$ cat src/rtl/alu_pkg.sv
// rtl/alu_pkg.sv - shared ALU constants, divider op codes and divider FSM states
//   DIV_WIDTH      default operand/result width
//   ALUFN_DIV_GRP  alufn[5:2] value that routes an op to the divider
//   div_op_t       alufn[1:0] op select (DIVU, REMU, DIV, REM)
//   div_state_t    divider FSM states
package alu_pkg;

  localparam int DIV_WIDTH = 32;

  localparam logic [3:0] ALUFN_DIV_GRP = 4'b0011;

  typedef enum logic [1:0] {
    OP_DIVU = 2'b00,
    OP_REMU = 2'b01,
    OP_DIV  = 2'b10,
    OP_REM  = 2'b11
  } div_op_t;

  typedef enum logic [1:0] {
    IDLE = 2'd0,
    PREP = 2'd1,
    CALC = 2'd2,
    FIN  = 2'd3
  } div_state_t;

  function automatic logic is_signed_op(input logic [1:0] op);
    return (op == OP_DIV) || (op == OP_REM);
  endfunction

  function automatic logic is_rem_op(input logic [1:0] op);
    return (op == OP_REMU) || (op == OP_REM);
  endfunction

endpackage

$ cat src/rtl/divide_unit_if.sv
// rtl/divide_unit_if.sv - request/result bundle between the ALU and the divider
//   master (ALU side):    drives start, alufn, a, b; observes busy, done, otp, zero, div_by_zero, overflow
//   slave (divider side): the reverse
interface divide_unit_if
  import alu_pkg::*;
#(
  parameter int WIDTH = DIV_WIDTH
) ();

  logic             start;
  logic [1:0]       alufn;
  logic [WIDTH-1:0] a;
  logic [WIDTH-1:0] b;
  logic             busy;
  logic             done;
  logic [WIDTH-1:0] otp;
  logic             zero;
  logic             div_by_zero;
  logic             overflow;

  modport master (
    output start, alufn, a, b,
    input  busy, done, otp, zero, div_by_zero, overflow
  );

  modport slave (
    input  start, alufn, a, b,
    output busy, done, otp, zero, div_by_zero, overflow
  );

endinterface

$ cat src/rtl/count_leading_zeros.sv
// rtl/count_leading_zeros.sv - combinational leading-zero count
//   value_i  WIDTH-bit input word
//   count_o  number of zero bits above the highest set bit (WIDTH when value_i == 0)
module count_leading_zeros #(
  parameter int WIDTH = 32
) (
  input  logic [WIDTH-1:0]           value_i,
  output logic [$clog2(WIDTH+1)-1:0] count_o
);

  localparam int CW = $clog2(WIDTH + 1);

  // Scan upward so the highest set bit makes the final assignment.
  always_comb begin
    count_o = CW'(WIDTH);
    for (int i = 0; i < WIDTH; i++) begin
      if (value_i[i]) begin
        count_o = CW'(WIDTH - 1 - i);
      end
    end
  end

endmodule

$ cat src/rtl/divide_unit.sv
// rtl/divide_unit.sv - multi-cycle restoring radix-2 divider (DIVU/REMU/DIV/REM)
//   clk, rst  rising-edge clock, asynchronous active-high reset
//   bus       divide_unit_if.slave: start/alufn/a/b in; busy/done/otp/zero/div_by_zero/overflow out
//   EARLY_EXIT_EN  when defined, skips the leading zeros of |a| so latency is 2 + WIDTH - clz(|a|)
module divide_unit
  import alu_pkg::*;
#(
  parameter int WIDTH = DIV_WIDTH
) (
  input logic           clk,
  input logic           rst,
  divide_unit_if.slave  bus
);

  localparam int CW = $clog2(WIDTH);
  localparam logic [WIDTH-1:0] MIN_VAL = {1'b1, {(WIDTH-1){1'b0}}};

  div_state_t       state_q, state_d;
  logic [1:0]       op_q, op_d;
  logic [WIDTH-1:0] a_q, a_d;
  logic [WIDTH-1:0] b_q, b_d;
  logic [WIDTH-1:0] bmag_q, bmag_d;
  // dvd_q shifts the dividend out at the top while quotient bits enter at the bottom.
  logic [WIDTH-1:0] dvd_q, dvd_d;
  logic [WIDTH-1:0] rem_q, rem_d;
  logic             qneg_q, qneg_d;
  logic             rneg_q, rneg_d;
  logic [CW-1:0]    cnt_q, cnt_d;
  logic             busy_q, busy_d;
  logic             done_q, done_d;
  logic [WIDTH-1:0] otp_q, otp_d;
  logic             zero_q, zero_d;
  logic             dbz_q, dbz_d;
  logic             ovf_q, ovf_d;

  logic             op_signed;
  logic             op_rem;
  logic [WIDTH-1:0] amag;
  logic [WIDTH:0]   rem_shift;
  logic [WIDTH:0]   rem_diff;
  logic             q_bit;
  logic [WIDTH-1:0] rem_next;
  logic [WIDTH-1:0] dvd_next;

  logic             load_res;
  logic             res_dbz;
  logic [WIDTH-1:0] res_val;

  assign op_signed = is_signed_op(op_q);
  assign op_rem    = is_rem_op(op_q);
  // Negating MIN yields MIN, which is the correct unsigned magnitude.
  assign amag      = (op_signed && a_q[WIDTH-1]) ? -a_q : a_q;

  // The shifted partial remainder can reach 2*|b|-1, so it needs one extra bit.
  // A clear top bit after the subtract means no borrow, i.e. rem_shift >= |b|.
  assign rem_shift = {rem_q, dvd_q[WIDTH-1]};
  assign rem_diff  = rem_shift - {1'b0, bmag_q};
  assign q_bit     = ~rem_diff[WIDTH];
  assign rem_next  = q_bit ? rem_diff[WIDTH-1:0] : rem_shift[WIDTH-1:0];
  assign dvd_next  = {dvd_q[WIDTH-2:0], q_bit};

`ifdef EARLY_EXIT_EN
  logic [$clog2(WIDTH+1)-1:0] lead_zeros;

  count_leading_zeros #(
    .WIDTH (WIDTH)
  ) u_clz (
    .value_i (amag),
    .count_o (lead_zeros)
  );
`endif

  function automatic logic [WIDTH-1:0] fix_sign(input logic             rem_sel,
                                                input logic [WIDTH-1:0] quo,
                                                input logic [WIDTH-1:0] rmd,
                                                input logic             quo_neg,
                                                input logic             rmd_neg);
    if (rem_sel) begin
      return rmd_neg ? -rmd : rmd;
    end
    return quo_neg ? -quo : quo;
  endfunction

  always_comb begin
    state_d  = state_q;
    op_d     = op_q;
    a_d      = a_q;
    b_d      = b_q;
    bmag_d   = bmag_q;
    dvd_d    = dvd_q;
    rem_d    = rem_q;
    qneg_d   = qneg_q;
    rneg_d   = rneg_q;
    cnt_d    = cnt_q;
    otp_d    = otp_q;
    zero_d   = zero_q;
    dbz_d    = dbz_q;
    ovf_d    = ovf_q;
    load_res = 1'b0;
    res_dbz  = 1'b0;
    res_val  = '0;

    unique case (state_q)
      IDLE: begin
        if (bus.start) begin
          a_d     = bus.a;
          b_d     = bus.b;
          op_d    = bus.alufn;
          state_d = PREP;
        end
      end

      PREP: begin
        bmag_d = (op_signed && b_q[WIDTH-1]) ? -b_q : b_q;
        qneg_d = op_signed & (a_q[WIDTH-1] ^ b_q[WIDTH-1]);
        rneg_d = op_signed & a_q[WIDTH-1];
        rem_d  = '0;
`ifdef EARLY_EXIT_EN
        dvd_d  = amag << lead_zeros;
        cnt_d  = CW'(WIDTH - 1 - int'(lead_zeros));
`else
        dvd_d  = amag;
        cnt_d  = CW'(WIDTH - 1);
`endif
        if (b_q == '0) begin
          state_d  = FIN;
          load_res = 1'b1;
          res_dbz  = 1'b1;
          res_val  = op_rem ? a_q : '1;
        end
`ifdef EARLY_EXIT_EN
        else if (amag == '0) begin
          state_d  = FIN;
          load_res = 1'b1;
          res_val  = '0;
        end
`endif
        else begin
          state_d = CALC;
        end
      end

      CALC: begin
        rem_d = rem_next;
        dvd_d = dvd_next;
        cnt_d = cnt_q - CW'(1);
        if (cnt_q == '0) begin
          state_d  = FIN;
          load_res = 1'b1;
          res_val  = fix_sign(op_rem, dvd_next, rem_next, qneg_q, rneg_q);
        end
      end

      FIN: begin
        state_d = IDLE;
      end

      default: begin
        state_d = IDLE;
      end
    endcase

    // Result and flags are captured on the edge that enters FIN.
    if (load_res) begin
      otp_d  = res_val;
      zero_d = (res_val == '0);
      dbz_d  = res_dbz;
      ovf_d  = op_signed && (a_q == MIN_VAL) && (b_q == '1);
    end

    busy_d = (state_d == PREP) || (state_d == CALC);
    done_d = (state_d == FIN);
  end

  always_ff @(posedge clk or posedge rst) begin
    if (rst) begin
      state_q <= IDLE;
    end else begin
      state_q <= state_d;
    end
  end

  always_ff @(posedge clk or posedge rst) begin
    if (rst) begin
      op_q   <= '0;
      a_q    <= '0;
      b_q    <= '0;
      bmag_q <= '0;
      dvd_q  <= '0;
      rem_q  <= '0;
      qneg_q <= 1'b0;
      rneg_q <= 1'b0;
      cnt_q  <= '0;
      busy_q <= 1'b0;
      done_q <= 1'b0;
      otp_q  <= '0;
      zero_q <= 1'b0;
      dbz_q  <= 1'b0;
      ovf_q  <= 1'b0;
    end else begin
      op_q   <= op_d;
      a_q    <= a_d;
      b_q    <= b_d;
      bmag_q <= bmag_d;
      dvd_q  <= dvd_d;
      rem_q  <= rem_d;
      qneg_q <= qneg_d;
      rneg_q <= rneg_d;
      cnt_q  <= cnt_d;
      busy_q <= busy_d;
      done_q <= done_d;
      otp_q  <= otp_d;
      zero_q <= zero_d;
      dbz_q  <= dbz_d;
      ovf_q  <= ovf_d;
    end
  end

  assign bus.busy        = busy_q;
  assign bus.done        = done_q;
  assign bus.otp         = otp_q;
  assign bus.zero        = zero_q;
  assign bus.div_by_zero = dbz_q;
  assign bus.overflow    = ovf_q;

endmodule

$ cat src/flat_wrapper.sv
// flat-port wrapper written by rule: the top's interface ports become plain ports
module divide_unit_flat import alu_pkg::*;
#(
  parameter int WIDTH = DIV_WIDTH
)
  (clk, rst, bus_start, bus_alufn, bus_a, bus_b, bus_busy, bus_done, bus_otp, bus_zero, bus_div_by_zero, bus_overflow);
  divide_unit_if #(.WIDTH(WIDTH)) bus_i ();
  input logic clk;
  input logic rst;
  input wire logic [$bits(bus_i.start)-1:0] bus_start;
  input wire logic [$bits(bus_i.alufn)-1:0] bus_alufn;
  input wire logic [$bits(bus_i.a)-1:0] bus_a;
  input wire logic [$bits(bus_i.b)-1:0] bus_b;
  output wire logic [$bits(bus_i.busy)-1:0] bus_busy;
  output wire logic [$bits(bus_i.done)-1:0] bus_done;
  output wire logic [$bits(bus_i.otp)-1:0] bus_otp;
  output wire logic [$bits(bus_i.zero)-1:0] bus_zero;
  output wire logic [$bits(bus_i.div_by_zero)-1:0] bus_div_by_zero;
  output wire logic [$bits(bus_i.overflow)-1:0] bus_overflow;
  assign bus_i.start = bus_start;
  assign bus_i.alufn = bus_alufn;
  assign bus_i.a = bus_a;
  assign bus_i.b = bus_b;
  assign bus_busy = bus_i.busy;
  assign bus_done = bus_i.done;
  assign bus_otp = bus_i.otp;
  assign bus_zero = bus_i.zero;
  assign bus_div_by_zero = bus_i.div_by_zero;
  assign bus_overflow = bus_i.overflow;
  divide_unit #(.WIDTH(WIDTH)) u_core (.clk(clk), .rst(rst), .bus(bus_i));
endmodule
$ cat config.mk
export PLATFORM = ihp-sg13g2
export DESIGN_NAME = divide_unit_flat
export DESIGN_NICKNAME = d
export VERILOG_FILES = /design/src/rtl/alu_pkg.sv /design/src/rtl/divide_unit_if.sv /design/src/rtl/count_leading_zeros.sv /design/src/rtl/divide_unit.sv /design/src/flat_wrapper.sv
export SDC_FILE = /design/constraint.sdc
export NUM_CORES = 1
export LEC_CHECK = 0
export ABC_AREA = 1
export CAP_MARGIN = 20
export CORE_MARGIN = 17
export CORE_UTILIZATION = 40
export CTS_BUF_LIST = sg13g2_buf_4
export CTS_CLUSTER_SIZE = 5
export DETAILED_ROUTE_END_ITERATION = 8
export DONT_BUFFER_PORTS = 1
export GPL_TIMING_DRIVEN = 0
export PLACE_DENSITY = 0.59
export REMOVE_ABC_BUFFERS = 1
export SLEW_MARGIN = 20
export SYNTH_ARGS = -nofsm -noshare
export SYNTH_HDL_FRONTEND = slang
export SYNTH_SLANG_ARGS = --single-unit
export TNS_END_PERCENT = 5
$ cat constraint.sdc
create_clock -name clk -period 13.8 [get_ports clk]
set_input_delay 3.45 -clock clk [delete_from_list [all_inputs] [get_ports clk]]
set_output_delay 3.45 -clock clk [all_outputs]
set_load 0.02 [all_outputs]
==> flow_summary.toml, run 1 <==
[power]
p_leak_nw = 2300
peakVddDrop_v = 0.00447
p_per_area_mw_per_mm2 = 112

[worst_setup_path]
crit_required_ps = 14080
endpoint = "u_core.bus.zero"
crit_slowest_cell = "nor3_2"
ff2ff_setup_slack_ps = 8670
path_max_fanout = 8
crit_family = "simple AND/OR/NAND/NOR gates"
cpMostUsedCell = "nand2_2"
r2r.worst_path.cells = 54
worst-setup-path-type = "register to register"
worst-path-buf-inv = 4
arrival_ps = 5410
cpPeakStageDelay_ps = 260
startpoint = "u_core.bmag_q[0]"
start_kind = "register"
cp.depth = 54
rr_startpoint = "u_core.bmag_q[0]"
endpoint_kind = "register"
r2r_end = "u_core.bus.zero"

[detailed_routing]
wl_metal3_um = 25400
drtIter0Drc = 824
metal4_length_um = 2070
drc = 0
first_pass_iters = 7
drt-metal2-wl_um = 28200
highest_layer = "Metal5"
drt-wirelength-per-cell_um = 28.4
drt-total-wl_um = 55800
antenna_left = 0
num_vias = 12300
viasPerCell = 6.27

[cells_and_area]
utilization_pct = 41.9
nNetsFinal = 2024
layout_commonest_cell = "nand2_1"
drive_gt1_share_pct = 7.94
layout_common_cells = "nand2_1 (315), nor2_1 (216), dfrbpq_1 (208)"
antenna_cells = 0
area_growth_pct = 3.42

[min_path]
min_path_type = "register to register"

[global_routing]
grt_max_degree = 9
antenna_found_initial = 0
grt_pass1_vias = 12400
grt-ovfl-total = 0
grt_use_total_pct = 9.11
grt_pass1_wl_um = 85900

[sta]
finalSetupViolations = 0
finalSetupTns_ps = 0
rsz0062_at_grt = "no"
clock_skew_ps = 19.2
fin_crit_ps = 5130
drv_fanout = 0
finalHoldViolCount = 0
max_slew_margin_pct = 83.3
clock.fmax_mhz = 195
worst_pin_slew_ps = 418
slew_violations = 0
min_period_over_period_pct = 37.1

[clock_network]
cts_hold_buf = 0
postCtsSetupBuffers = 0
cts-root-buf = "buf_4"
numCtsBuffers = 52
clk_pin_slew_worst_paths_ps = 40
clock_latency_ps = 400
cts.path.max_buffers = 3
tritoncts = "done"
htreeDepth = 3
cts_resized = 0
cts_sinks = 208

[synthesis]
yosysWarnings = 1
synth_area_sq_mm = 0.0247
ys_seq_area_share_pct = 41.2
avgSynthCellArea_sq_um = 13.1
synth_comb_area_leader = "simple AND/OR/NAND/NOR gates"
ys_seq_elements = 208
synthTopCellsByArea = "dfrbpq_1 (41%), nand2_1 (9.3%), a21oi_1 (6.4%), nor2_1 (6.3%), o21ai_1 (5.7%)"
synth-xor-area-share_pct = 5.46
synth.distinct_cells = 33
synth_compound_area_share_pct = 14.8
yosys-mux-area-fraction_pct = 0.808
synth_simple_gate_area_share_pct = 28.6
yosysTopAreaCell = "dfrbpq_1"
synth_top_area_share_pct = 41.2
synthCells = 1880

[die]
start_util_pct = 40.5
rows = 65
ioPinCount = 106
core_region_area_sq_mm = 0.0610
die_height_um = 283
n_tap_cell = 0
die-area_sq_mm = 0.0798
die_w_um = 283

[placement]
portBuffers = 0
dp_hpwl_um = 44800
gp_congestion = 0.499

[outcome]
status = "complete, no violations"

[flow_run]
drv_cap = 0
## worst min-delay path by stage
stage	from	end	cells past startpoint
floorplan	u_core.rem_q[12]	u_core.rem_q[12]	2
global placement	u_core.rem_q[23]	u_core.rem_q[23]	2
detailed placement	u_core.rem_q[25]	u_core.rem_q[25]	2
CTS	u_core.rem_q[25]	u_core.rem_q[25]	2
global route	u_core.rem_q[25]	u_core.rem_q[25]	2
finish	u_core.rem_q[12]	u_core.rem_q[12]	2
## logic make-up (layout without fill, tap and decap cells)
kind of cell,after synthesis,in the layout
AO/OA/AOI/OAI,387,387
flip-flops,208,208
XOR/XNOR,93,93
AND/OR/NAND/NOR,850,850
buffers and inverters,331,415
multiplexers,11,11
## worst reg2reg max path: cells and delay by family (launching register included)
family                 cells  stage delay (ps)
AOI/OAI and AO/OA          2              340
buffers and inverters      4              650
DFF                        1              220
and+or+nand+nor           48             3840
## flip-flops by register name (all words and copies together) (netlist names), 2 cells and up
name	cells
u_core.dvd_q	32
u_core.b_q	32
u_core.state_q	2
u_core.a_q	32
u_core.op_q	2
u_core.rem_q	32
u_core.bus.otp	32
u_core.cnt_q	5
u_core.bmag_q	32
## per-layer routing
layer	track usage, %	up-vias
Metal1	-	6383
Metal2	22.1	5626
Metal3	14.9	307
Metal4	0.161	3
Metal5	0	-
## where the power goes
part,internal (mW),switching (mW)
logic,0.467,0.825
clock network,0.152,0.160
registers,1.12,0.131
total,1.74,1.12
## Yosys cell counts
cell / count
inv_1: 179
a21oi_1: 174
buf_1: 117
nand2b_1: 31
a21o_1: 11
nor2b_2: 7
o21ai_1: 156
inv_2: 1
xor2_1: 10
nor4_1: 8
a22oi_1: 41
nor2b_1: 29
a221oi_1: 2
and2_1: 1
nand2_1: 315
nand3_1: 122
mux2_1: 11
nor2_1: 216
a21oi_2: 3
nand3b_1: 9
nor2_2: 12
buf_2: 17
nor3_1: 15
dfrbpq_1: 208
xnor2_1: 83
nand4_1: 12
inv_4: 3
buf_4: 10
and3_1: 1
buf_8: 4
nand2_2: 58
nor3_2: 9
nand2b_2: 5
## stage by stage
step	hold slack, ps	power, mW	cells	setup slack, ps	cell area [sq um]
global placement	278	2.51	1732	5040	23500
detailed placement	282	2.54	1901	8690	24700
floorplan	268	2.19	1732	6620	23500
CTS	295	2.85	1964	8670	25600
finish	295	2.86	1964	8670	25600
global route	307	3.07	1964	8060	25600
## final cells by class
type	instances	area (sq um)
inverters	183	1010
multi-input cells	1341	12300
repair buffers	169	1230
flip-flops and latches	208	10200
fillers	3880	35400
clock inverters	6	34.5
clock buffers	57	827
No activity file was read; power rests on OpenSTA's default activity.
==> run 2: changes to the inputs <==
Settings changed: PLACE_DENSITY 0.59 to 0.62.
Clock period 13.8 ns to 4.3 ns, I/O delays scaled along.
==> flow_summary.toml, run 2 (same netlist as run 1, synthesis figures left out) <==
[clock_network]
htreeDepth = 3
tritoncts = "done"
cts-root-buf = "buf_4"
numCtsBuffers = 52
clock_latency_ps = 400
clk_pin_slew_worst_paths_ps = 40
cts_sinks = 208
cts.path.max_buffers = 3
cts_hold_buf = 0

[cells_and_area]
area_growth_pct = 7.61
layout_common_cells = "nand2_1 (295), buf_1 (249), nor2_1 (208)"
drive_gt1_share_pct = 10.8
final_cells = 2062
fill_cells = 3847
layout_commonest_cell = "nand2_1"
finalInstanceArea_sq_mm = 0.0266
nNetsFinal = 2122
utilization_pct = 43.6
antenna_cells = 0

[detailed_routing]
antenna_left = 0
drtIter0Drc = 743
drt-total-wl_um = 57600
first_pass_iters = 5
drc = 0
viasPerCell = 6.33
drt-wirelength-per-cell_um = 28.0
num_vias = 13000

[worst_setup_path]
cpMostUsedCell = "buf_1"
path_max_fanout = 4
cpPeakStageDelay_ps = 200
worst-setup-path-type = "register to register"
crit_slowest_cell = "dfrbpq_2"
endpoint_kind = "register"
crit_required_ps = 4580
start_kind = "register"
arrival_ps = 4770

[global_routing]
grt-ovfl-total = 0
grt_pass1_vias = 12400
antenna_found_initial = 0
grt_pass1_wl_um = 85800
grt_max_degree = 9
grt_use_total_pct = 9.09

[placement]
portBuffers = 0
dpl_cell_area_sq_mm = 0.0246
dp_hpwl_um = 44500
gp_congestion = 0.498
dp.cells = 1894
dp_slack_ps = -946

[sta]
clock.fmax_mhz = 222
finalSetupViolations = 2
whs_ps = 292
slew_violations = 0
finalSetupTns_ps = -267
worst_pin_slew_ps = 418
fin_crit_ps = 4500
rsz0062_at_grt = "yes"
clock_skew_ps = 23.0
drv_fanout = 0
max_slew_margin_pct = 83.3
finalHoldViolCount = 0
fin_ws_ps = -196
min_period_over_period_pct = 105

[die]
die_w_um = 283
die-area_sq_mm = 0.0798
start_util_pct = 40.5
core_region_area_sq_mm = 0.0610
ioPinCount = 106
die_height_um = 283
n_tap_cell = 0
rows = 65

[power]
peakVddDrop_v = 0.0172
p_per_area_mw_per_mm2 = 360
p_leak_nw = 2250
power_mw = 9.56

[flow_run]
drv_cap = 0

[outcome]
status = "finished with violations"
violations = "negative setup slack"

[min_path]
min_path_type = "register to register"
run 2: cell types whose count changed in the layout (fill, tap and decap cells not counted), moves of 8 or more:
cell / before / now
buf_1: 169 / 249
nand2_1: 315 / 295
nand2_2: 58 / 78
buf_2: 0 / 10
a21oi_1: 174 / 166
a21oi_2: 3 / 11
nor2_1: 216 / 208
nor2_2: 12 / 20
run 2: path summary, 6_finish.rpt:
| check | from | to | slack (ps) | cells past startpoint |
|---|---|---|---|---|
| worst min register to register | u_core.rem_q[14] | u_core.rem_q[14] | 290 | 2 |
| max in group asynchronous | rst | u_core.bus.otp[9] | 1990 | 7 |
| worst max-delay path | u_core.bmag_q[0] | u_core.bus.zero | -200 | 56 |
| worst min-delay path | u_core.rem_q[14] | u_core.rem_q[14] | 290 | 2 |
| min in group asynchronous | rst | u_core.bmag_q[21] | 1240 | 3 |
| worst max register to register | u_core.bmag_q[0] | u_core.bus.zero | -200 | 56 |
run 2: where the power goes:
part / internal, mW / switching (mW)
combinational: 1.73 / 2.80
clock: 0.489 / 0.513
sequential: 3.60 / 0.427
run 2: final cells by class:
class / instances / area, sq um / area share, %
Clock buffer: 57 / 827 / 3.11
Clock inverter: 6 / 34.5 / 0.130
Inverter: 183 / 1020 / 3.83
Multi-Input combinational cell: 1341 / 12500 / 46.9
Sequential cell: 208 / 10200 / 38.3
Timing Repair Buffer: 267 / 2060 / 7.74
run 2: critical path, delay by kind of cell (launching register included):
kind                   cells  cell delay (ps)
DFF                        1              200
buffers and inverters     34             2350
and+or+nand+nor           20             1570
AOI/OAI and AO/OA          2              250
run 2: repair_timing:
item,in CTS,in global routing
setup buffers,26,84
pin swaps,9,46
endpoints found under the setup margin,23,24
gates resized for setup,23,44
run 2: metal layers:
| metal | wire [um] | track usage, % | part of all wire [%] | vias to the layer above |
|---|---|---|---|---|
| Metal3 | 26100 | 15.0 | 45 | 429 |
| Metal1 | - | - | - | 6594 |
| Metal2 | 28800 | 21.9 | 50 | 6012 |
| Metal5 | 134 | 0.0428 | 0.23 | - |
| Metal4 | 2600 | 0.0376 | 4.5 | 10 |
==> run 3: changes to the inputs <==
Settings changed: PLACE_DENSITY 0.62 to 0.59, REMOVE_ABC_BUFFERS 1 to not set.
Clock period 4.3 ns to 5.65 ns, I/O delays scaled along.
==> flow_summary.toml, run 3 (same netlist as run 1, synthesis figures left out) <==
[power]
p_leak_nw = 2250
peakVddDrop_v = 0.0150
p_per_area_mw_per_mm2 = 277

[sta]
drv_fanout = 0
worst_pin_slew_ps = 444
clock.fmax_mhz = 197
finalSetupTns_ps = 0
finalHoldViolCount = 0
rsz0062_at_grt = "no"
max_slew_margin_pct = 82.3
clock_skew_ps = 21.2
fin_crit_ps = 5090
fin_ws_ps = 562
min_period_over_period_pct = 90.1
slew_violations = 0
finalSetupViolations = 0

[global_routing]
grt_max_degree = 11
grt_use_total_pct = 10.2
grt-ovfl-total = 0
grt_pass1_vias = 13000
antenna_found_initial = 0
grt_pass1_wl_um = 93400

[placement]
gp_congestion = 0.493
dpl_cell_area_sq_mm = 0.0255
portBuffers = 0
dp_hpwl_um = 50500
dp_slack_ps = 644
dp.cells = 1990

[die]
die_w_um = 283
ioPinCount = 106
die-area_sq_mm = 0.0798
core_region_area_sq_mm = 0.0610
start_util_pct = 40.5
n_tap_cell = 0
die_height_um = 283
rows = 65

[worst_setup_path]
cpMostUsedCell = "nand2_2"
rr_startpoint = "u_core.dvd_q[31]"
cpPeakStageDelay_ps = 270
worst-path-buf-inv = 7
cp.depth = 52
worst-setup-path-type = "register to register"
startpoint = "u_core.dvd_q[31]"
crit_family = "simple AND/OR/NAND/NOR gates"
start_kind = "register"
endpoint_kind = "register"
crit_slowest_cell = "nor3_1"
crit_required_ps = 5920
path_max_fanout = 8
r2r.worst_path.cells = 52
arrival_ps = 5360

[detailed_routing]
antenna_left = 0
first_pass_iters = 5
drt-total-wl_um = 62400
drt-metal2-wl_um = 30300
metal4_length_um = 2220
num_vias = 12800
drc = 0
drt-wirelength-per-cell_um = 30.3
drtIter0Drc = 808
viasPerCell = 6.20
wl_metal3_um = 29800

[outcome]
status = "complete, no violations"

[cells_and_area]
final_cells = 2060
finalInstanceArea_sq_mm = 0.0264
area_growth_pct = 6.89
utilization_pct = 43.3
fill_cells = 3906
drive_gt1_share_pct = 9.08
antenna_cells = 0
layout_common_cells = "nand2_1 (315), buf_1 (229), nor2_1 (216)"
layout_commonest_cell = "nand2_1"
nNetsFinal = 2116

[clock_network]
tritoncts = "done"
cts_resized = 0
cts-root-buf = "buf_4"
numCtsBuffers = 53
cts_sinks = 208
cts_hold_buf = 0
cts.path.max_buffers = 3
clock_latency_ps = 400
htreeDepth = 3
postCtsSetupBuffers = 0
clk_pin_slew_worst_paths_ps = 40

[min_path]
min_path_type = "register to register"
hold_start = "u_core.rem_q[23]"
min_path_cells = 2

[synthesis]
syn-num-nets = 1949

[flow_run]
drv_cap = 0
==> run 3: cell count changes in the layout (fill, tap and decap cells not counted), sizes merged <==
cell and delta:
inv +5, buf -7
==> run 3: power breakdown <==
part | total (mW) | switching, mW | internal, mW
combinational | 3.58 | 2.27 | 1.31
sequential | 2.95 | 0.217 | 2.73
clock | 0.783 | 0.406 | 0.375
==> run 3: worst reg2reg max path, delay by kind of cell (launching register included) <==
kind	cells	stage delay [ps]
buffers and inverters	7	1120
and+or+nand+nor	41	3170
AOI/OAI and AO/OA	4	450
DFF	1	220
==> run 3: cell type report <==
cell class / instances / area (sq um) / share of cell area [%]
buffer: 148 / 1240 / 4.70
clock buffer: 57 / 827 / 3.13
clock inverter: 11 / 61.7 / 0.234
inverter: 183 / 1010 / 3.84
multi-input combinational: 1341 / 12300 / 46.4
sequential: 208 / 10200 / 38.6
timing repair buffer: 112 / 813 / 3.08
==> run 3: worst paths after layout <==
kind	slack [ps]	to
max	560	u_core.bus.zero
min	300	u_core.rem_q[23]
max reg2reg	560	u_core.bus.zero
min reg2reg	300	u_core.rem_q[23]
max in group asynchronous	3070	u_core.rem_q[23]
min in group asynchronous	1620	u_core.dvd_q[24]
==> run 3: layer usage <==
| layer | global-route usage (%) | share of wire (%) | up-vias |
|---|---|---|---|
| Metal2 | 23.7 | 49 | 5918 |
| Metal3 | 17.3 | 48 | 275 |
| Metal4 | 0.269 | 3.6 | 2 |
| Metal5 | 0 | 0.048 | - |
| Metal1 | - | - | 6572 |
==> run 3: through the flow <==
step | power (mW) | hold slack (ps)
final | 7.31 | 295
after global routing | 7.83 | 320
after CTS | 7.28 | 297
after detailed placement | 6.51 | 285
after global placement | 6.34 | 281
after floorplan | 5.53 | 268
